**src/rtl/fpu_addsub_param_if.sv**
```systemverilog
`default_nettype none
// ============================================================================
// Module   : fpu_addsub_param_if
// Brief    : Operand/result handshake bundle for fpu_addsub_param.
// Revision : 1.0
// ============================================================================
interface fpu_addsub_param_if #(
  parameter int EXP_W = 6,
  parameter int MAN_W = 25
);
  localparam int c_W = 1 + EXP_W + MAN_W;

  logic           in_valid;
  logic           in_ready;
  logic [c_W-1:0] op_A_in;
  logic [c_W-1:0] op_B_in;
  logic           op_sub;
  logic           out_valid;
  logic           out_ready;
  logic [c_W-1:0] data_out;
  logic [3:0]     status_out;

  modport master (
    output in_valid, op_A_in, op_B_in, op_sub, out_ready,
    input  in_ready, out_valid, data_out, status_out
  );

  modport slave (
    input  in_valid, op_A_in, op_B_in, op_sub, out_ready,
    output in_ready, out_valid, data_out, status_out
  );
endinterface
`default_nettype wire

```
**src/rtl/fpu_addsub_param.sv**
```systemverilog
`default_nettype none
// ============================================================================
// Module   : fpu_addsub_param
// Brief    : Multi-cycle parameterised floating-point add/subtract with
//            round-to-nearest-even and exact/inexact/overflow/underflow flags.
// Revision : 1.0
// ============================================================================
module fpu_addsub_param #(
  parameter int EXP_W = 6,
  parameter int MAN_W = 25
) (
  input  wire logic         clock100KHz,
  input  wire logic         reset,
  fpu_addsub_param_if.slave bus
);
  localparam int c_W        = 1 + EXP_W + MAN_W;
  localparam int c_XW       = MAN_W + 3;
  localparam int c_AW       = MAN_W + 5;
  localparam int c_EW       = EXP_W + 1;
  localparam int c_NORM_MAX = MAN_W + 4;
  localparam int c_CW       = $clog2(c_NORM_MAX + 1);

  localparam logic [31:0]     c_MAX_SHIFT = 32'(MAN_W + 3);
  localparam logic [c_EW-1:0] c_EXP_OVF   = c_EW'((1 << EXP_W) - 1);
  localparam logic [c_EW-1:0] c_EXP_ONE   = c_EW'(1);
  localparam logic [c_CW-1:0] c_CNT_MAX   = c_CW'(c_NORM_MAX);
  localparam logic [c_CW-1:0] c_CNT_ONE   = c_CW'(1);

  localparam logic [3:0] c_ST_EXACT   = 4'b0001;
  localparam logic [3:0] c_ST_INEXACT = 4'b0010;
  localparam logic [3:0] c_ST_OVER    = 4'b0100;
  localparam logic [3:0] c_ST_UNDER   = 4'b1000;

  typedef enum logic [2:0] {
    S_IDLE      = 3'd0,
    S_ALIGN     = 3'd1,
    S_OPERATE   = 3'd2,
    S_NORMALIZE = 3'd3,
    S_ROUND     = 3'd4,
    S_DONE      = 3'd5
  } state_t;

  state_t r_state;
  state_t w_state_nxt;
  logic   w_in_ready;
  logic   w_out_valid;

  logic [c_W-1:0]  r_a;
  logic [c_W-1:0]  r_b;
  logic [c_XW-1:0] r_big;
  logic [c_XW-1:0] r_small;
  logic            r_sticky;
  logic            r_sign;
  logic            r_sub;
  logic            r_unf;
  logic [c_EW-1:0] r_exp;
  logic [c_AW-1:0] r_acc;
  logic [c_CW-1:0] r_cnt;
  logic [c_W-1:0]  r_data;
  logic [3:0]      r_status;

  // ---------------------------------------------------------------- align
  logic              w_a_sign;
  logic              w_b_sign;
  logic [EXP_W-1:0]  w_a_exp;
  logic [EXP_W-1:0]  w_b_exp;
  logic [c_XW-1:0]   w_a_ext;
  logic [c_XW-1:0]   w_b_ext;
  logic              w_a_ge_b;
  logic [EXP_W-1:0]  w_big_exp;
  logic [EXP_W-1:0]  w_small_exp;
  logic [c_XW-1:0]   w_big_ext;
  logic [c_XW-1:0]   w_small_ext;
  logic [EXP_W-1:0]  w_d;
  logic [2*c_XW-1:0] w_wide;
  logic [c_XW-1:0]   w_aligned;
  logic              w_align_sticky;

  assign w_a_sign = r_a[c_W-1];
  assign w_b_sign = r_b[c_W-1];
  assign w_a_exp  = r_a[c_W-2 -: EXP_W];
  assign w_b_exp  = r_b[c_W-2 -: EXP_W];

  // A zero exponent means zero: mantissa is flushed and no hidden bit.
  assign w_a_ext = (w_a_exp != '0) ? {1'b1, r_a[MAN_W-1:0], 2'b00} : '0;
  assign w_b_ext = (w_b_exp != '0) ? {1'b1, r_b[MAN_W-1:0], 2'b00} : '0;

  assign w_a_ge_b    = {w_a_exp, w_a_ext} >= {w_b_exp, w_b_ext};
  assign w_big_exp   = w_a_ge_b ? w_a_exp : w_b_exp;
  assign w_small_exp = w_a_ge_b ? w_b_exp : w_a_exp;
  assign w_big_ext   = w_a_ge_b ? w_a_ext : w_b_ext;
  assign w_small_ext = w_a_ge_b ? w_b_ext : w_a_ext;
  assign w_d         = w_big_exp - w_small_exp;
  assign w_wide      = {w_small_ext, {c_XW{1'b0}}} >> w_d;

  always_comb begin
    w_aligned      = w_wide[2*c_XW-1:c_XW];
    w_align_sticky = |w_wide[c_XW-1:0];
    if (32'(w_d) > c_MAX_SHIFT) begin
      w_aligned      = '0;
      w_align_sticky = |w_small_ext;
    end
  end

  // -------------------------------------------------------------- operate
  logic [c_AW-1:0] w_op_big;
  logic [c_AW-1:0] w_op_small;
  logic [c_AW-1:0] w_op_res;

  assign w_op_big   = {1'b0, r_big, 1'b0};
  assign w_op_small = {1'b0, r_small, r_sticky};
  assign w_op_res   = r_sub ? (w_op_big - w_op_small) : (w_op_big + w_op_small);

  // ------------------------------------------------------------ normalize
  logic w_carry;
  logic w_need_left;
  logic w_exp_low;
  logic w_norm_more;

  assign w_carry     = r_acc[c_AW-1];
  assign w_need_left = !r_acc[c_AW-2] && (r_acc != '0);
  assign w_exp_low   = (r_exp <= c_EXP_ONE);
  assign w_norm_more = (w_carry || (w_need_left && !w_exp_low)) && (r_cnt != c_CNT_MAX);

  // ---------------------------------------------------------------- round
  logic [MAN_W:0]   w_mant;
  logic             w_g;
  logic             w_r;
  logic             w_s;
  logic             w_inc;
  logic [MAN_W+1:0] w_rsum;
  logic [c_EW-1:0]  w_rexp;
  logic [MAN_W-1:0] w_frac;
  logic             w_inexact;
  logic [c_W-1:0]   w_res_data;
  logic [3:0]       w_res_status;

  assign w_mant    = r_acc[c_AW-2:3];
  assign w_g       = r_acc[2];
  assign w_r       = r_acc[1];
  assign w_s       = r_acc[0];
  assign w_inc     = w_g & (w_r | w_s | w_mant[0]);
  assign w_rsum    = {1'b0, w_mant} + {{(MAN_W+1){1'b0}}, w_inc};
  assign w_rexp    = r_exp + {{EXP_W{1'b0}}, w_rsum[MAN_W+1]};
  assign w_frac    = w_rsum[MAN_W+1] ? w_rsum[MAN_W:1] : w_rsum[MAN_W-1:0];
  assign w_inexact = w_g | w_r | w_s;

  always_comb begin
    w_res_data   = '0;
    w_res_status = c_ST_EXACT;
    if (r_unf) begin
      w_res_status = c_ST_UNDER | c_ST_INEXACT;
    end else if (r_acc == '0) begin
      w_res_status = c_ST_EXACT;
    end else if (w_rexp >= c_EXP_OVF) begin
      w_res_data   = {r_sign, {EXP_W{1'b1}}, {MAN_W{1'b0}}};
      w_res_status = c_ST_OVER | c_ST_INEXACT;
    end else begin
      w_res_data   = {r_sign, w_rexp[EXP_W-1:0], w_frac};
      w_res_status = w_inexact ? c_ST_INEXACT : c_ST_EXACT;
    end
  end

  // ------------------------------------------------------------------ fsm
  always_ff @(posedge clock100KHz or negedge reset) begin
    if (!reset) begin
      r_state <= S_IDLE;
    end else begin
      r_state <= w_state_nxt;
    end
  end

  always_comb begin
    w_state_nxt = r_state;
    w_in_ready  = 1'b0;
    w_out_valid = 1'b0;
    case (r_state)
      S_IDLE: begin
        w_in_ready = 1'b1;
        if (bus.in_valid) w_state_nxt = S_ALIGN;
      end
      S_ALIGN:     w_state_nxt = S_OPERATE;
      S_OPERATE:   w_state_nxt = S_NORMALIZE;
      S_NORMALIZE: if (!w_norm_more) w_state_nxt = S_ROUND;
      S_ROUND:     w_state_nxt = S_DONE;
      S_DONE: begin
        w_out_valid = 1'b1;
        if (bus.out_ready) w_state_nxt = S_IDLE;
      end
      default:     w_state_nxt = S_IDLE;
    endcase
  end

  // ------------------------------------------------------------- datapath
  always_ff @(posedge clock100KHz or negedge reset) begin
    if (!reset) begin
      r_a      <= '0;
      r_b      <= '0;
      r_big    <= '0;
      r_small  <= '0;
      r_sticky <= 1'b0;
      r_sign   <= 1'b0;
      r_sub    <= 1'b0;
      r_unf    <= 1'b0;
      r_exp    <= '0;
      r_acc    <= '0;
      r_cnt    <= '0;
      r_data   <= '0;
      r_status <= '0;
    end else begin
      case (r_state)
        S_IDLE: begin
          if (bus.in_valid) begin
            r_a   <= bus.op_A_in;
            r_b   <= {bus.op_B_in[c_W-1] ^ bus.op_sub, bus.op_B_in[c_W-2:0]};
            r_unf <= 1'b0;
            r_cnt <= '0;
          end
        end
        S_ALIGN: begin
          r_big    <= w_big_ext;
          r_small  <= w_aligned;
          r_sticky <= w_align_sticky;
          r_exp    <= {1'b0, w_big_exp};
          r_sign   <= w_a_ge_b ? w_a_sign : w_b_sign;
          r_sub    <= w_a_sign ^ w_b_sign;
        end
        S_OPERATE: begin
          r_acc <= w_op_res;
          // Cancellation to zero always yields +0.
          if (w_op_res == '0) r_sign <= 1'b0;
        end
        S_NORMALIZE: begin
          if (w_norm_more) begin
            r_cnt <= r_cnt + c_CNT_ONE;
            if (w_carry) begin
              r_acc <= {1'b0, r_acc[c_AW-1:2], r_acc[1] | r_acc[0]};
              r_exp <= r_exp + c_EXP_ONE;
            end else begin
              r_acc <= r_acc << 1;
              r_exp <= r_exp - c_EXP_ONE;
            end
          end else if (!w_carry && w_need_left && w_exp_low) begin
            r_unf <= 1'b1;
          end
        end
        S_ROUND: begin
          r_data   <= w_res_data;
          r_status <= w_res_status;
        end
        default: ;
      endcase
    end
  end

  assign bus.in_ready   = w_in_ready;
  assign bus.out_valid  = w_out_valid;
  assign bus.data_out   = r_data;
  assign bus.status_out = r_status;
endmodule
`default_nettype wire

```
**src/flat_wrapper.sv**
```systemverilog
// flat-port wrapper written by rule: the top's interface ports become plain ports
module fpu_addsub_param_flat 
#(
  parameter int EXP_W = 6,
  parameter int MAN_W = 25
)
  (clock100KHz, reset, bus_in_valid, bus_op_A_in, bus_op_B_in, bus_op_sub, bus_out_ready, bus_in_ready, bus_out_valid, bus_data_out, bus_status_out);
  fpu_addsub_param_if #(.EXP_W(EXP_W), .MAN_W(MAN_W)) bus_i ();
  input  wire logic clock100KHz;
  input  wire logic reset;
  input wire logic [$bits(bus_i.in_valid)-1:0] bus_in_valid;
  input wire logic [$bits(bus_i.op_A_in)-1:0] bus_op_A_in;
  input wire logic [$bits(bus_i.op_B_in)-1:0] bus_op_B_in;
  input wire logic [$bits(bus_i.op_sub)-1:0] bus_op_sub;
  input wire logic [$bits(bus_i.out_ready)-1:0] bus_out_ready;
  output wire logic [$bits(bus_i.in_ready)-1:0] bus_in_ready;
  output wire logic [$bits(bus_i.out_valid)-1:0] bus_out_valid;
  output wire logic [$bits(bus_i.data_out)-1:0] bus_data_out;
  output wire logic [$bits(bus_i.status_out)-1:0] bus_status_out;
  assign bus_i.in_valid = bus_in_valid;
  assign bus_i.op_A_in = bus_op_A_in;
  assign bus_i.op_B_in = bus_op_B_in;
  assign bus_i.op_sub = bus_op_sub;
  assign bus_i.out_ready = bus_out_ready;
  assign bus_in_ready = bus_i.in_ready;
  assign bus_out_valid = bus_i.out_valid;
  assign bus_data_out = bus_i.data_out;
  assign bus_status_out = bus_i.status_out;
  fpu_addsub_param #(.EXP_W(EXP_W), .MAN_W(MAN_W)) u_core (.clock100KHz(clock100KHz), .reset(reset), .bus(bus_i));
endmodule
```
**config.mk**
```make
export PLATFORM = asap7
export DESIGN_NAME = fpu_addsub_param_flat
export DESIGN_NICKNAME = d
export VERILOG_FILES = /design/src/rtl/fpu_addsub_param_if.sv /design/src/rtl/fpu_addsub_param.sv /design/src/flat_wrapper.sv
export SDC_FILE = /design/constraint.sdc
export NUM_CORES = 1
export LEC_CHECK = 0
export BUFFER_PORTS_ARGS = -buffer_cell BUFx2_ASAP7_75t_R
export CORE_UTILIZATION = 40
export CORNER = BC
export DETAILED_ROUTE_END_ITERATION = 10
export PLACE_DENSITY = 0.7
export REMOVE_ABC_BUFFERS = 1
export SLEW_MARGIN = 20
export SYNTH_ARGS = -nofsm -noshare
export SYNTH_HDL_FRONTEND = slang
export SYNTH_SLANG_ARGS = --single-unit
export TNS_END_PERCENT = 30
```
**constraint.sdc**
```tcl
# times in ps, capacitances in fF
create_clock -name clock100KHz -period 530 [get_ports clock100KHz]
set_input_delay 26.5 -clock clock100KHz [delete_from_list [all_inputs] [get_ports clock100KHz]]
set_output_delay 26.5 -clock clock100KHz [all_outputs]
set_load 5 [all_outputs]
```
==> metrics.txt, run 1 <==
Inserted Diodes=0; RSZ-0062 raised after global routing=true; Max-Cap Viols=0; largest net degree at the start of global routing=68; DRT Wirelength=6030 microns; Slew Viols, Final=0; clk_skew=6.21 ps; CP endpoint kind=register; crit path launch type=register; Worst Path Arrival=585 ps; TritonRoute pass-1 iters=4; CTS Root Buffer Type=BUFx8; crit path capture=u_core.r_sticky; most common cell after layout, fill and taps aside=BUFx2; Slew HR=0.318; clk buf depth=3; fillcell total=3144; initial core utilization=0.402; M3 wire len=3060 microns; Sink Count=203; global-route wire length before repair=9480 microns; Port-buffer cells=106; DRC violations left=0; mean routed wirelength per cell=2.28 microns; Tightest Hold Check Type=in -> reg; R2R Path End=u_core.r_sticky; Main synth FF type=DFFASRHQNx1; cells after synthesis=2002; vias in the first global route=18535; FF-to-FF path depth=18; Layout area overhead=14.1%; post-synthesis adder-cell area fraction=0.0218; site row count=93; commonest non-fill, non-tap cells in the layout=272 x BUFx2, 238 x AO21x1, 203 x DFFASRHQNx1, 203 x TIEHIx1, 169 x INVx1; Final Hold Viols=0; slowest CP cell=DFFASRHQNx1; CTS clk-pin slew, worst paths=15 ps; post-synthesis compound-gate area fraction=0.328; Iter 0 DRT Violations=565; via count=20586; CTS Buf Count=13; layout cell share with drive strength beyond 1=0.373; Worst-Margin Slew=218 ps; global route total overflow=0; Final ANT Viol Nets=0; worst reg2reg startpoint=u_core.r_a[26]; Critical Path RT=587 ps; wire length on M2=2280 microns; Mapped Area=254 sq um; Skew-Pair Late Insertion Delay=65 ps; die height=27.2 microns; Die Footprint=740 sq um; Synth cell types=43; fraction of the mapped netlist area in simple logic gates=0.222; largest family of logic cells by synthesized area=compound AO/OA/AOI/OAI gates; M4 wire length=597 microns; setup violators final=0; post-synthesis xor/xnor area fraction=0.0493; core area=632 sq um; vias per cell=7.79; gpl congestion=0.604; #FFs+latches synth=203; H-tree depth=1; Largest stage delay, worst path=44 ps; I/O Pins=107; async set-or-reset flop fraction in the synthesized netlist=1.00; footprint of the multi-input gates=158 sq um; worst-path cell chain=AND4x2, BUFx3, AO21x1, OAI22x1, OR5x1, OR4x1, AO21x1, AO21x2, BUFx10, AND5x1, OR4x1, AO21x1, OA21x2, AO21x1, OR4x1, OR5x1, OR3x1, AO21x1; width of the die=27.2 microns; post-layout min period=528 ps; register-to-register setup slack=2 ps; hold_sp=bus_op_sub; CTS tree=built; Final #Nets=2472; Crit path top cell by count=AO21x1; Sequential Area=77.0 sq um; GRT Overall Usage=0.0959; Ys Warns=1; HPWL Detailed=4620 microns; period utilization=0.997; Seq/Total Area, Yosys=0.303; worst setup path class=reg -> reg; Fmax achieved=1890 MHz; worst-path fanout max=37; status=complete, no violations; Avg Inst Size Synth=0.127 sq um; CP Launch Point=u_core.r_a[26]; Final Hold Slack=4.92 ps
==> through the flow <==
stage | util | std cells | TNS, ps | cell area, sq um | setup slack (ps)
2_1_floorplan | - | 2043 | -17717 | 251 | -376
3_3_place_gp | 0.430 | 2449 | 0 | 272 | 7.09
3_5_place_dp | 0.430 | 2449 | 0 | 272 | 1.21
4_1_cts | 0.458 | 2639 | 0 | 289 | 5.90
5_1_grt | 0.458 | 2641 | -0.343 | 290 | -0.343
6_report | 0.458 | 2641 | 0 | 290 | 1.75
==> layout make-up <==
type	instances	area share
Multi-Input combinational cell	1467	0.545
Sequential cell	203	0.266
Timing Repair Buffer	343	0.0926
Tie cell	203	0.0307
Inverter	170	0.0258
Tap cell	233	0.0235
Clock buffer	16	0.0151
Clock inverter	6	0.00201
==> worst min-delay path by stage <==
stage | slack, ps | endpoint | cells past startpoint
floorplan | 10 | u_core.bus.data_out[0] | 0
global placement | 40 | u_core.bus.status_out[3] | 1
detailed placement | 40 | u_core.bus.status_out[3] | 1
CTS | 0.8 | u_core.r_b[31] | 2
global route | 3 | u_core.r_b[31] | 4
finish | 5 | u_core.r_b[31] | 4
==> synthesized netlist by cell type, types with 2 or more instances <==
cell / n / share of area
INVx1: 169 / 0.029
NOR3x1: 4 / 0.0025
AOI21x1: 95 / 0.044
OA31x2: 7 / 0.0060
XNOR2x2: 50 / 0.032
AND3x1: 83 / 0.029
BUFx3: 5 / 0.0017
OR5x1: 11 / 0.0051
AOI22x1: 21 / 0.012
AO32x1: 52 / 0.024
NAND2x1: 128 / 0.044
AND5x1: 21 / 0.0096
XOR2x2: 28 / 0.018
MAJx2: 39 / 0.020
FAx1: 2 / 0.0016
AND4x1: 17 / 0.0068
AND2x2: 96 / 0.033
OR3x1: 73 / 0.025
AO211x2: 20 / 0.018
OA221x2: 3 / 0.0028
OA21x2: 67 / 0.027
OR2x2: 72 / 0.025
OAI22x1: 6 / 0.0034
AOI211x1: 15 / 0.010
NAND2x2: 2 / 0.0011
AO221x1: 11 / 0.0063
DFFASRHQNx1: 203 / 0.30
OA211x2: 133 / 0.061
AOI221x1: 2 / 0.0016
AO21x1: 239 / 0.082
OR4x1: 25 / 0.010
AO22x1: 20 / 0.010
OA22x2: 9 / 0.0052
NOR2x1: 85 / 0.029
BUFx2: 155 / 0.044
NAND3x1: 2 / 0.0013
OAI21x1: 26 / 0.012
==> flip-flops by register name, indices dropped and copies added, names as in the netlist <==
signal	flops
u_core.bus.data_out	32
u_core.r_a	32
u_core.r_b	32
u_core.r_acc	30
u_core.r_small	28
u_core.r_big	26
u_core.r_exp	7
u_core.r_cnt	5
u_core.bus.status_out	4
u_core.r_state	3
u_core.r_sign	1
u_core.r_sticky	1
u_core.r_sub	1
u_core.r_unf	1
==> critical path: cells and delay by family (launching register included) <==
family	cells	cell delay [ps]
simple gates	8	238
compound gates	8	164
buf+inv	2	55
flops	1	44
==> logic make-up (layout without fill, tap and decap cells) <==
logic type	after synthesis	in the layout
buffers and inverters	331	535
adder cells (fa/ha/maj)	41	41
other	1	203
AO/OA/AOI/OAI	728	728
AND/OR/NAND/NOR	620	620
flip-flops	203	203
XOR/XNOR	78	78
==> what timing repair did <==
item | CTS | global route
resized for setup | 4 | 4
hold endpoints to repair | 106 | 3
hold buffers | 166 | 1
cloned | 1 | 0
setup buffers | 1 | 1
pin swaps | 0 | 2
endpoints found under the setup margin | 1 | 21
==> metal layers <==
metal  up-vias  global-route usage  part of all wire
M5           0              0.0101             0.017
M1        7751                   -                 -
M4          93              0.0172             0.099
M3        1281               0.204              0.51
M7           -                   0                 0
M2       11461               0.233              0.38
M6           0                   0                 0
Power of run 1 is left out: the tool's default activity adds up to more than one toggle a clock period on the data nets, which glitch-free logic cannot reach.
==> inputs of run 2 (changes only) <==
- MAX_ROUTING_LAYER: not set -> M5
==> run 2 against run 1 <==
Effect of this change: sequential share of layout area about the same; clock skew grew 0.056 ps; non-clock buffer count increased by 1; flip-flop and latch count stayed put; wire length shrank 0.51%; critical path depth unchanged; via count decreased by 0.68%; clock-buffer cell count up 1; final cell count hardly changed; global-route usage up 2.8 points; critical endpoint unchanged; largest cell class unchanged.
==> metrics.txt, run 2 (synthesized netlist as in run 1, its figures left out) <==
period utilization=0.993 (-0.00386); Layout area overhead=14.2% (about the same); Critical Path RT=586 ps (about the same); mean routed wirelength per cell=2.27 microns (-0.55%); worst-path cell chain=AND4x2, BUFx3, AO21x1, OAI22x1, OR5x1, OR4x1, AO21x1, AO21x2, BUFx12f, OA211x2, OA211x2, OR3x1, OA31x2, AO21x1, OR4x1, OR5x1, OR3x1, AO21x1; commonest non-fill, non-tap cells in the layout=273 x BUFx2, 238 x AO21x1, 203 x DFFASRHQNx1, 203 x TIEHIx1, 169 x INVx1; final core occ=0.459 (about the same); CTS Root Buffer Type=BUFx8; site row count=93 (unchanged); clk buf depth=3 (unchanged); CTS Buf Count=13 (unchanged); die height=27.2 microns (unchanged); I/O Pins=107 (unchanged); slowest CP cell=DFFASRHQNx1; global route total overflow=0 (unchanged); register-to-register setup slack=4 ps (+2 ps); Inserted Diodes=0 (unchanged); post-layout min period=526 ps (-2.04 ps); largest net degree at the start of global routing=100 (+47%); global-route wire length before repair=9420 microns (-0.58%); Skew-Pair Late Insertion Delay=64 ps (about the same); setup violators final=0 (unchanged); Final ANT Viol Nets=0 (unchanged); Final Hold Viols=0 (unchanged); Sink Count=203 (unchanged); Iter 0 DRT Violations=651 (+15%); Tightest Hold Check Type=in -> reg; vias in the first global route=18338 (-1.1%); CTS tree=built; core area=632 sq um (unchanged); initial core utilization=0.402 (unchanged); RSZ-0062 raised after global routing=false; CTS clk-pin slew, worst paths=16 ps (about the same); HPWL Detailed=4580 microns (-0.76%); most common cell after layout, fill and taps aside=BUFx2; Die Footprint=740 sq um (unchanged); GRT Overall Usage=0.124 (+0.0285); width of the die=27.2 microns (unchanged); H-tree depth=1 (unchanged); Slew Viols, Final=0 (unchanged); Slew HR=0.310 (-0.00848); worst setup path class=reg -> reg; clk_skew=6.26 ps (+0.0562 ps); CP Launch Point=u_core.r_a[28]; Crit path top cell by count=AO21x1; worst-path fanout max=37 (unchanged); layout cell share with drive strength beyond 1=0.374 (+0.000675); fillcell total=3161 (+0.54%); Worst Path Arrival=583 ps (-3 ps); gpl congestion=0.688 (+14%); via count=20446 (-0.68%); Sequential Area=77.0 sq um (unchanged); Worst-Margin Slew=221 ps (+2.71 ps); Largest stage delay, worst path=45 ps (about the same); footprint of the multi-input gates=158 sq um (about the same); DRC violations left=0 (unchanged); DRT Wirelength=6000 microns (-0.51%); Fmax achieved=1900 MHz (+0.39%); vias per cell=7.74 (-0.72%); Final #Nets=2473 (+0.040%); worst reg2reg startpoint=u_core.r_a[28]; crit path launch type=register; Port-buffer cells=106 (unchanged); CP endpoint kind=register; TritonRoute pass-1 iters=4 (unchanged); hold_sp=bus_op_sub; status=complete, no violations; Max-Cap Viols=0 (unchanged)
## run 2: changes by cell type in the layout (fill, tap and decap cells not counted), sizes merged
cell | before | now
BUF | 359 | 361
INV | 176 | 175
## run 2: cell type report
type | count | area share
flip-flops and latches | 203 | 0.265
clock buffers | 17 | 0.0153
well taps | 233 | 0.0234
clock inverters | 5 | 0.00161
multi-input cells | 1467 | 0.545
repair buffers | 344 | 0.0929
inverters | 170 | 0.0258
tie cells | 203 | 0.0306
## run 2: worst max-delay path, delay by kind of cell (launching register included)
| kind | cells | cell delay [ps] |
|---|---|---|
| DFF | 1 | 45 |
| buffers and inverters | 2 | 49 |
| and+or+nand+nor | 7 | 195 |
| AOI/OAI and AO/OA | 9 | 208 |
## run 2: routing by layer
metal / vias up / global-route usage / wire (microns) / part of all wire
M1: 7753 / - / - / -
M2: 11383 / 0.235 / 2330 / 0.39
M3: 1194 / 0.198 / 3000 / 0.50
M4: 116 / 0.0181 / 539 / 0.090
M5: 0 / 0.0125 / 125 / 0.021
M6: 0 / - / 0 / 0
M7: - / - / 0 / 0
## run 2: per-stage QoR
stage | setup slack, ps | TNS, ps | cells | cell area [sq um] | hold WS [ps]
after global routing | 0.780 | 0 | 2642 | 290 | 1.62
after detailed placement | 1.26 | 0 | 2450 | 272 | 39.7
after floorplan | -376 | -17717 | 2043 | 251 | 9.60
after global placement | 5.82 | 0 | 2450 | 272 | 39.4
final | 3.80 | 0 | 2642 | 290 | 3.72
after CTS | 5.52 | 0 | 2640 | 289 | 2.35
## run 2: path summary, 6_finish.rpt
kind                                       endpoint  depth (start not counted)
setup reg to reg                    u_core.r_sticky                         18
setup / recovery                    u_core.r_sticky                         18
max in group asynchronous          u_core.r_acc[26]                          4
hold reg to reg            u_core.bus.status_out[3]                          1
min in group asynchronous           u_core.r_big[2]                          4
hold / removal                       u_core.r_b[31]                          4
## run 2: timing repair
item,4_1_cts,5_1_grt
endpoints found under the hold margin,109,5
gates cloned,1,0
pin swaps,0,3
gates resized for setup,4,7
hold buffers,166,1
setup buffers,1,1
endpoints found under the setup margin,1,21
Power of run 2 is left out for the same reason.
==> inputs of run 3 (changes only) <==
- CORE_MARGIN: not set -> 2.5
- PLACE_DENSITY: 0.7 -> 0.68
- clock period: 530 -> 560 ps (I/O delays scaled with it)
==> run 3 against run 2 <==
Effect of this change: the flow now finishes with violations (negative setup slack); critical endpoint unchanged; clock-buffer cell count up 1; largest cell class unchanged; sequential share of layout area up 0.19 points; critical path depth is 1 lower; design area fell by 0.72%; global-route usage down 2.2 points; fmax shrank 6.2%; highest routed layer unchanged; register-to-register slack got worse by 5 ps; non-clock buffer count fell by 19; wire length grew 2.3%; first-iteration DRC count is 12% lower.
==> metrics.txt, run 3 (synthesized netlist as in run 1, its figures left out) <==
initial core utilization=0.407 (+0.00524); status=finished with violations; setup violators final=1 (+1); Die Footprint=912 sq um (+23%); RSZ-0062 raised after global routing=false; worst setup path class=reg -> reg; mean routed wirelength per cell=2.34 microns (+3.2%); Stages on worst setup path=17 (-1); clk buf depth=3 (unchanged); crit path launch type=register; worst-path fanout max=49 (+32%); Skew-Pair Late Insertion Delay=65 ps (about the same); via count=20494 (+0.23%); vias per cell=7.82 (+1.0%); vias in the first global route=18289 (-0.27%); Top delay family on crit path=compound AO/OA/AOI/OAI gates; Largest stage delay, worst path=50 ps (+6 ps); Crit path top cell by count=AO21x1; Tightest Hold Check Type=in -> reg; buffer and inverter count on the worst path=1 (-1); CTS clk-pin slew, worst paths=15 ps (about the same); CTS tree=built; Port-buffer cells=106 (unchanged); global-route wire length before repair=9580 microns (+1.6%); Final Hold Viols=0 (unchanged); HPWL Detailed=4740 microns (+3.4%); Critical Path RT=620 ps (+34 ps); die height=30.2 microns (+11%); worst-path cell chain=AND2x2, AOI21x1, AO22x1, OR5x1, OR4x1, AO21x1, AO21x2, BUFx6f, OA211x2, OA211x2, AO21x1, OA221x2, AO21x1, OR4x1, OR5x1, OR3x1, AO21x1; width of the die=30.2 microns (+11%); site row count=92 (-1.1%); commonest non-fill, non-tap cells in the layout=276 x BUFx2, 235 x AO21x1, 203 x DFFASRHQNx1, 203 x TIEHIx1, 169 x INVx1; H-tree depth=1 (unchanged); Iter 0 DRT Violations=572 (-12%); Sink Count=203 (unchanged); gpl congestion=0.659 (-4.2%); layout cell share with drive strength beyond 1=0.370 (-0.00331); CP Launch Point=u_core.r_b[30]; DRT Wirelength=6140 microns (+2.3%); CP endpoint kind=register; FF-to-FF path depth=17 (-1); worst reg2reg startpoint=u_core.r_b[30]; Worst Path Arrival=621 ps (+39 ps); slowest CP cell=DFFASRHQNx1; post-layout min period=561 ps (+34.6 ps); I/O Pins=107 (unchanged); DRC violations left=0 (unchanged); Final #Nets=2454 (-0.77%); CTS Buf Count=13 (unchanged); TritonRoute pass-1 iters=4 (unchanged); Max-Cap Viols=0 (unchanged); GRT Overall Usage=0.102 (-0.0222); final setup margin=-0.766 ps (-4.56 ps); pre-CTS worst setup slack=11.8 ps (+10.5 ps); clk_skew=6.18 ps (-0.0800 ps); crit path capture=u_core.r_sticky; Inserted Diodes=0 (unchanged); CTS Root Buffer Type=BUFx8; Final ANT Viol Nets=0 (unchanged); R2R Path End=u_core.r_sticky; Fmax achieved=1780 MHz (-6.2%); Worst-Margin Slew=248 ps (+26.9 ps); Slew Viols, Final=0 (unchanged); register-to-register setup slack=-0.8 ps (-5 ps); global route total overflow=0 (unchanged); Slew HR=0.225 (-0.0842); period utilization=1.00 (+0.00853); largest net degree at the start of global routing=89 (-11%); Layout area overhead=13.3%; most common cell after layout, fill and taps aside=BUFx2; Final Hold Slack=5.37 ps (+1.64 ps); failing checks=negative setup slack; final core occ=0.461 (+0.00262); core area=624 sq um (-1.3%)
-- run 3: what timing repair did --
item                                   4_1_cts  5_1_grt
setup endpoints to repair                    0       13
gates resized for setup                      0        7
setup buffers                                0        0
endpoints found under the hold margin      122        0
hold buffers                               168        0
-- run 3: per-stage QoR --
stage,instance area [sq um],setup TNS [ps],instances
6_report,288,-0.766,2621
2_1_floorplan,251,-15917,2043
3_5_place_dp,270,0,2431
5_1_grt,288,0,2621
4_1_cts,288,0,2621
3_3_place_gp,270,0,2431
-- run 3: worst min path at each step --
stage | depth (start not counted) | start | to | slack (ps)
3_5_place_dp | 1 | u_core.bus.status_out[3] | u_core.bus.status_out[3] | 40
6_report | 4 | bus_op_sub | u_core.r_b[31] | 5
2_1_floorplan | 0 | reset | u_core.bus.data_out[0] | 11
3_3_place_gp | 1 | u_core.bus.status_out[1] | u_core.bus.status_out[1] | 39
5_1_grt | 4 | bus_op_sub | u_core.r_b[31] | 4
4_1_cts | 5 | bus_out_ready | u_core.r_state[0] | 4
-- run 3: final cells by class --
type / count / area (sq um)
Clock buffer: 18 / 4.36
Tap cell: 231 / 6.74
Clock inverter: 4 / 0.627
Inverter: 170 / 7.45
Timing Repair Buffer: 325 / 24.9
Fill cell: 3150 / 336
Sequential cell: 203 / 77.0
Multi-Input combinational cell: 1467 / 158
Tie cell: 203 / 8.88
-- run 3: per-layer routing --
metal	routed length (microns)	global-route usage	share of wire	up-vias
M1	-	-	-	7715
M2	2370	0.188	0.39	11529
M3	3020	0.162	0.49	1158
M4	616	0.0193	0.10	92
M5	129	0.0100	0.021	0
M6	0	-	0	0
M7	0	-	0	-
-- run 3: worst reg2reg max path, stage delays in order (launching register included) --
cell         delay (ps)
DFFASRHQNx1          50
AND2x2               41
AOI21x1              48
AO22x1               27
OR5x1                33
OR4x1                28
AO21x1               20
AO21x2               29
BUFx6f               26
OA211x2              67
OA211x2              23
AO21x1               24
OA221x2              26
AO21x1               20
OR4x1                25
OR5x1                33
OR3x1                21
AO21x1               15
Power of run 3 is left out for the same reason.
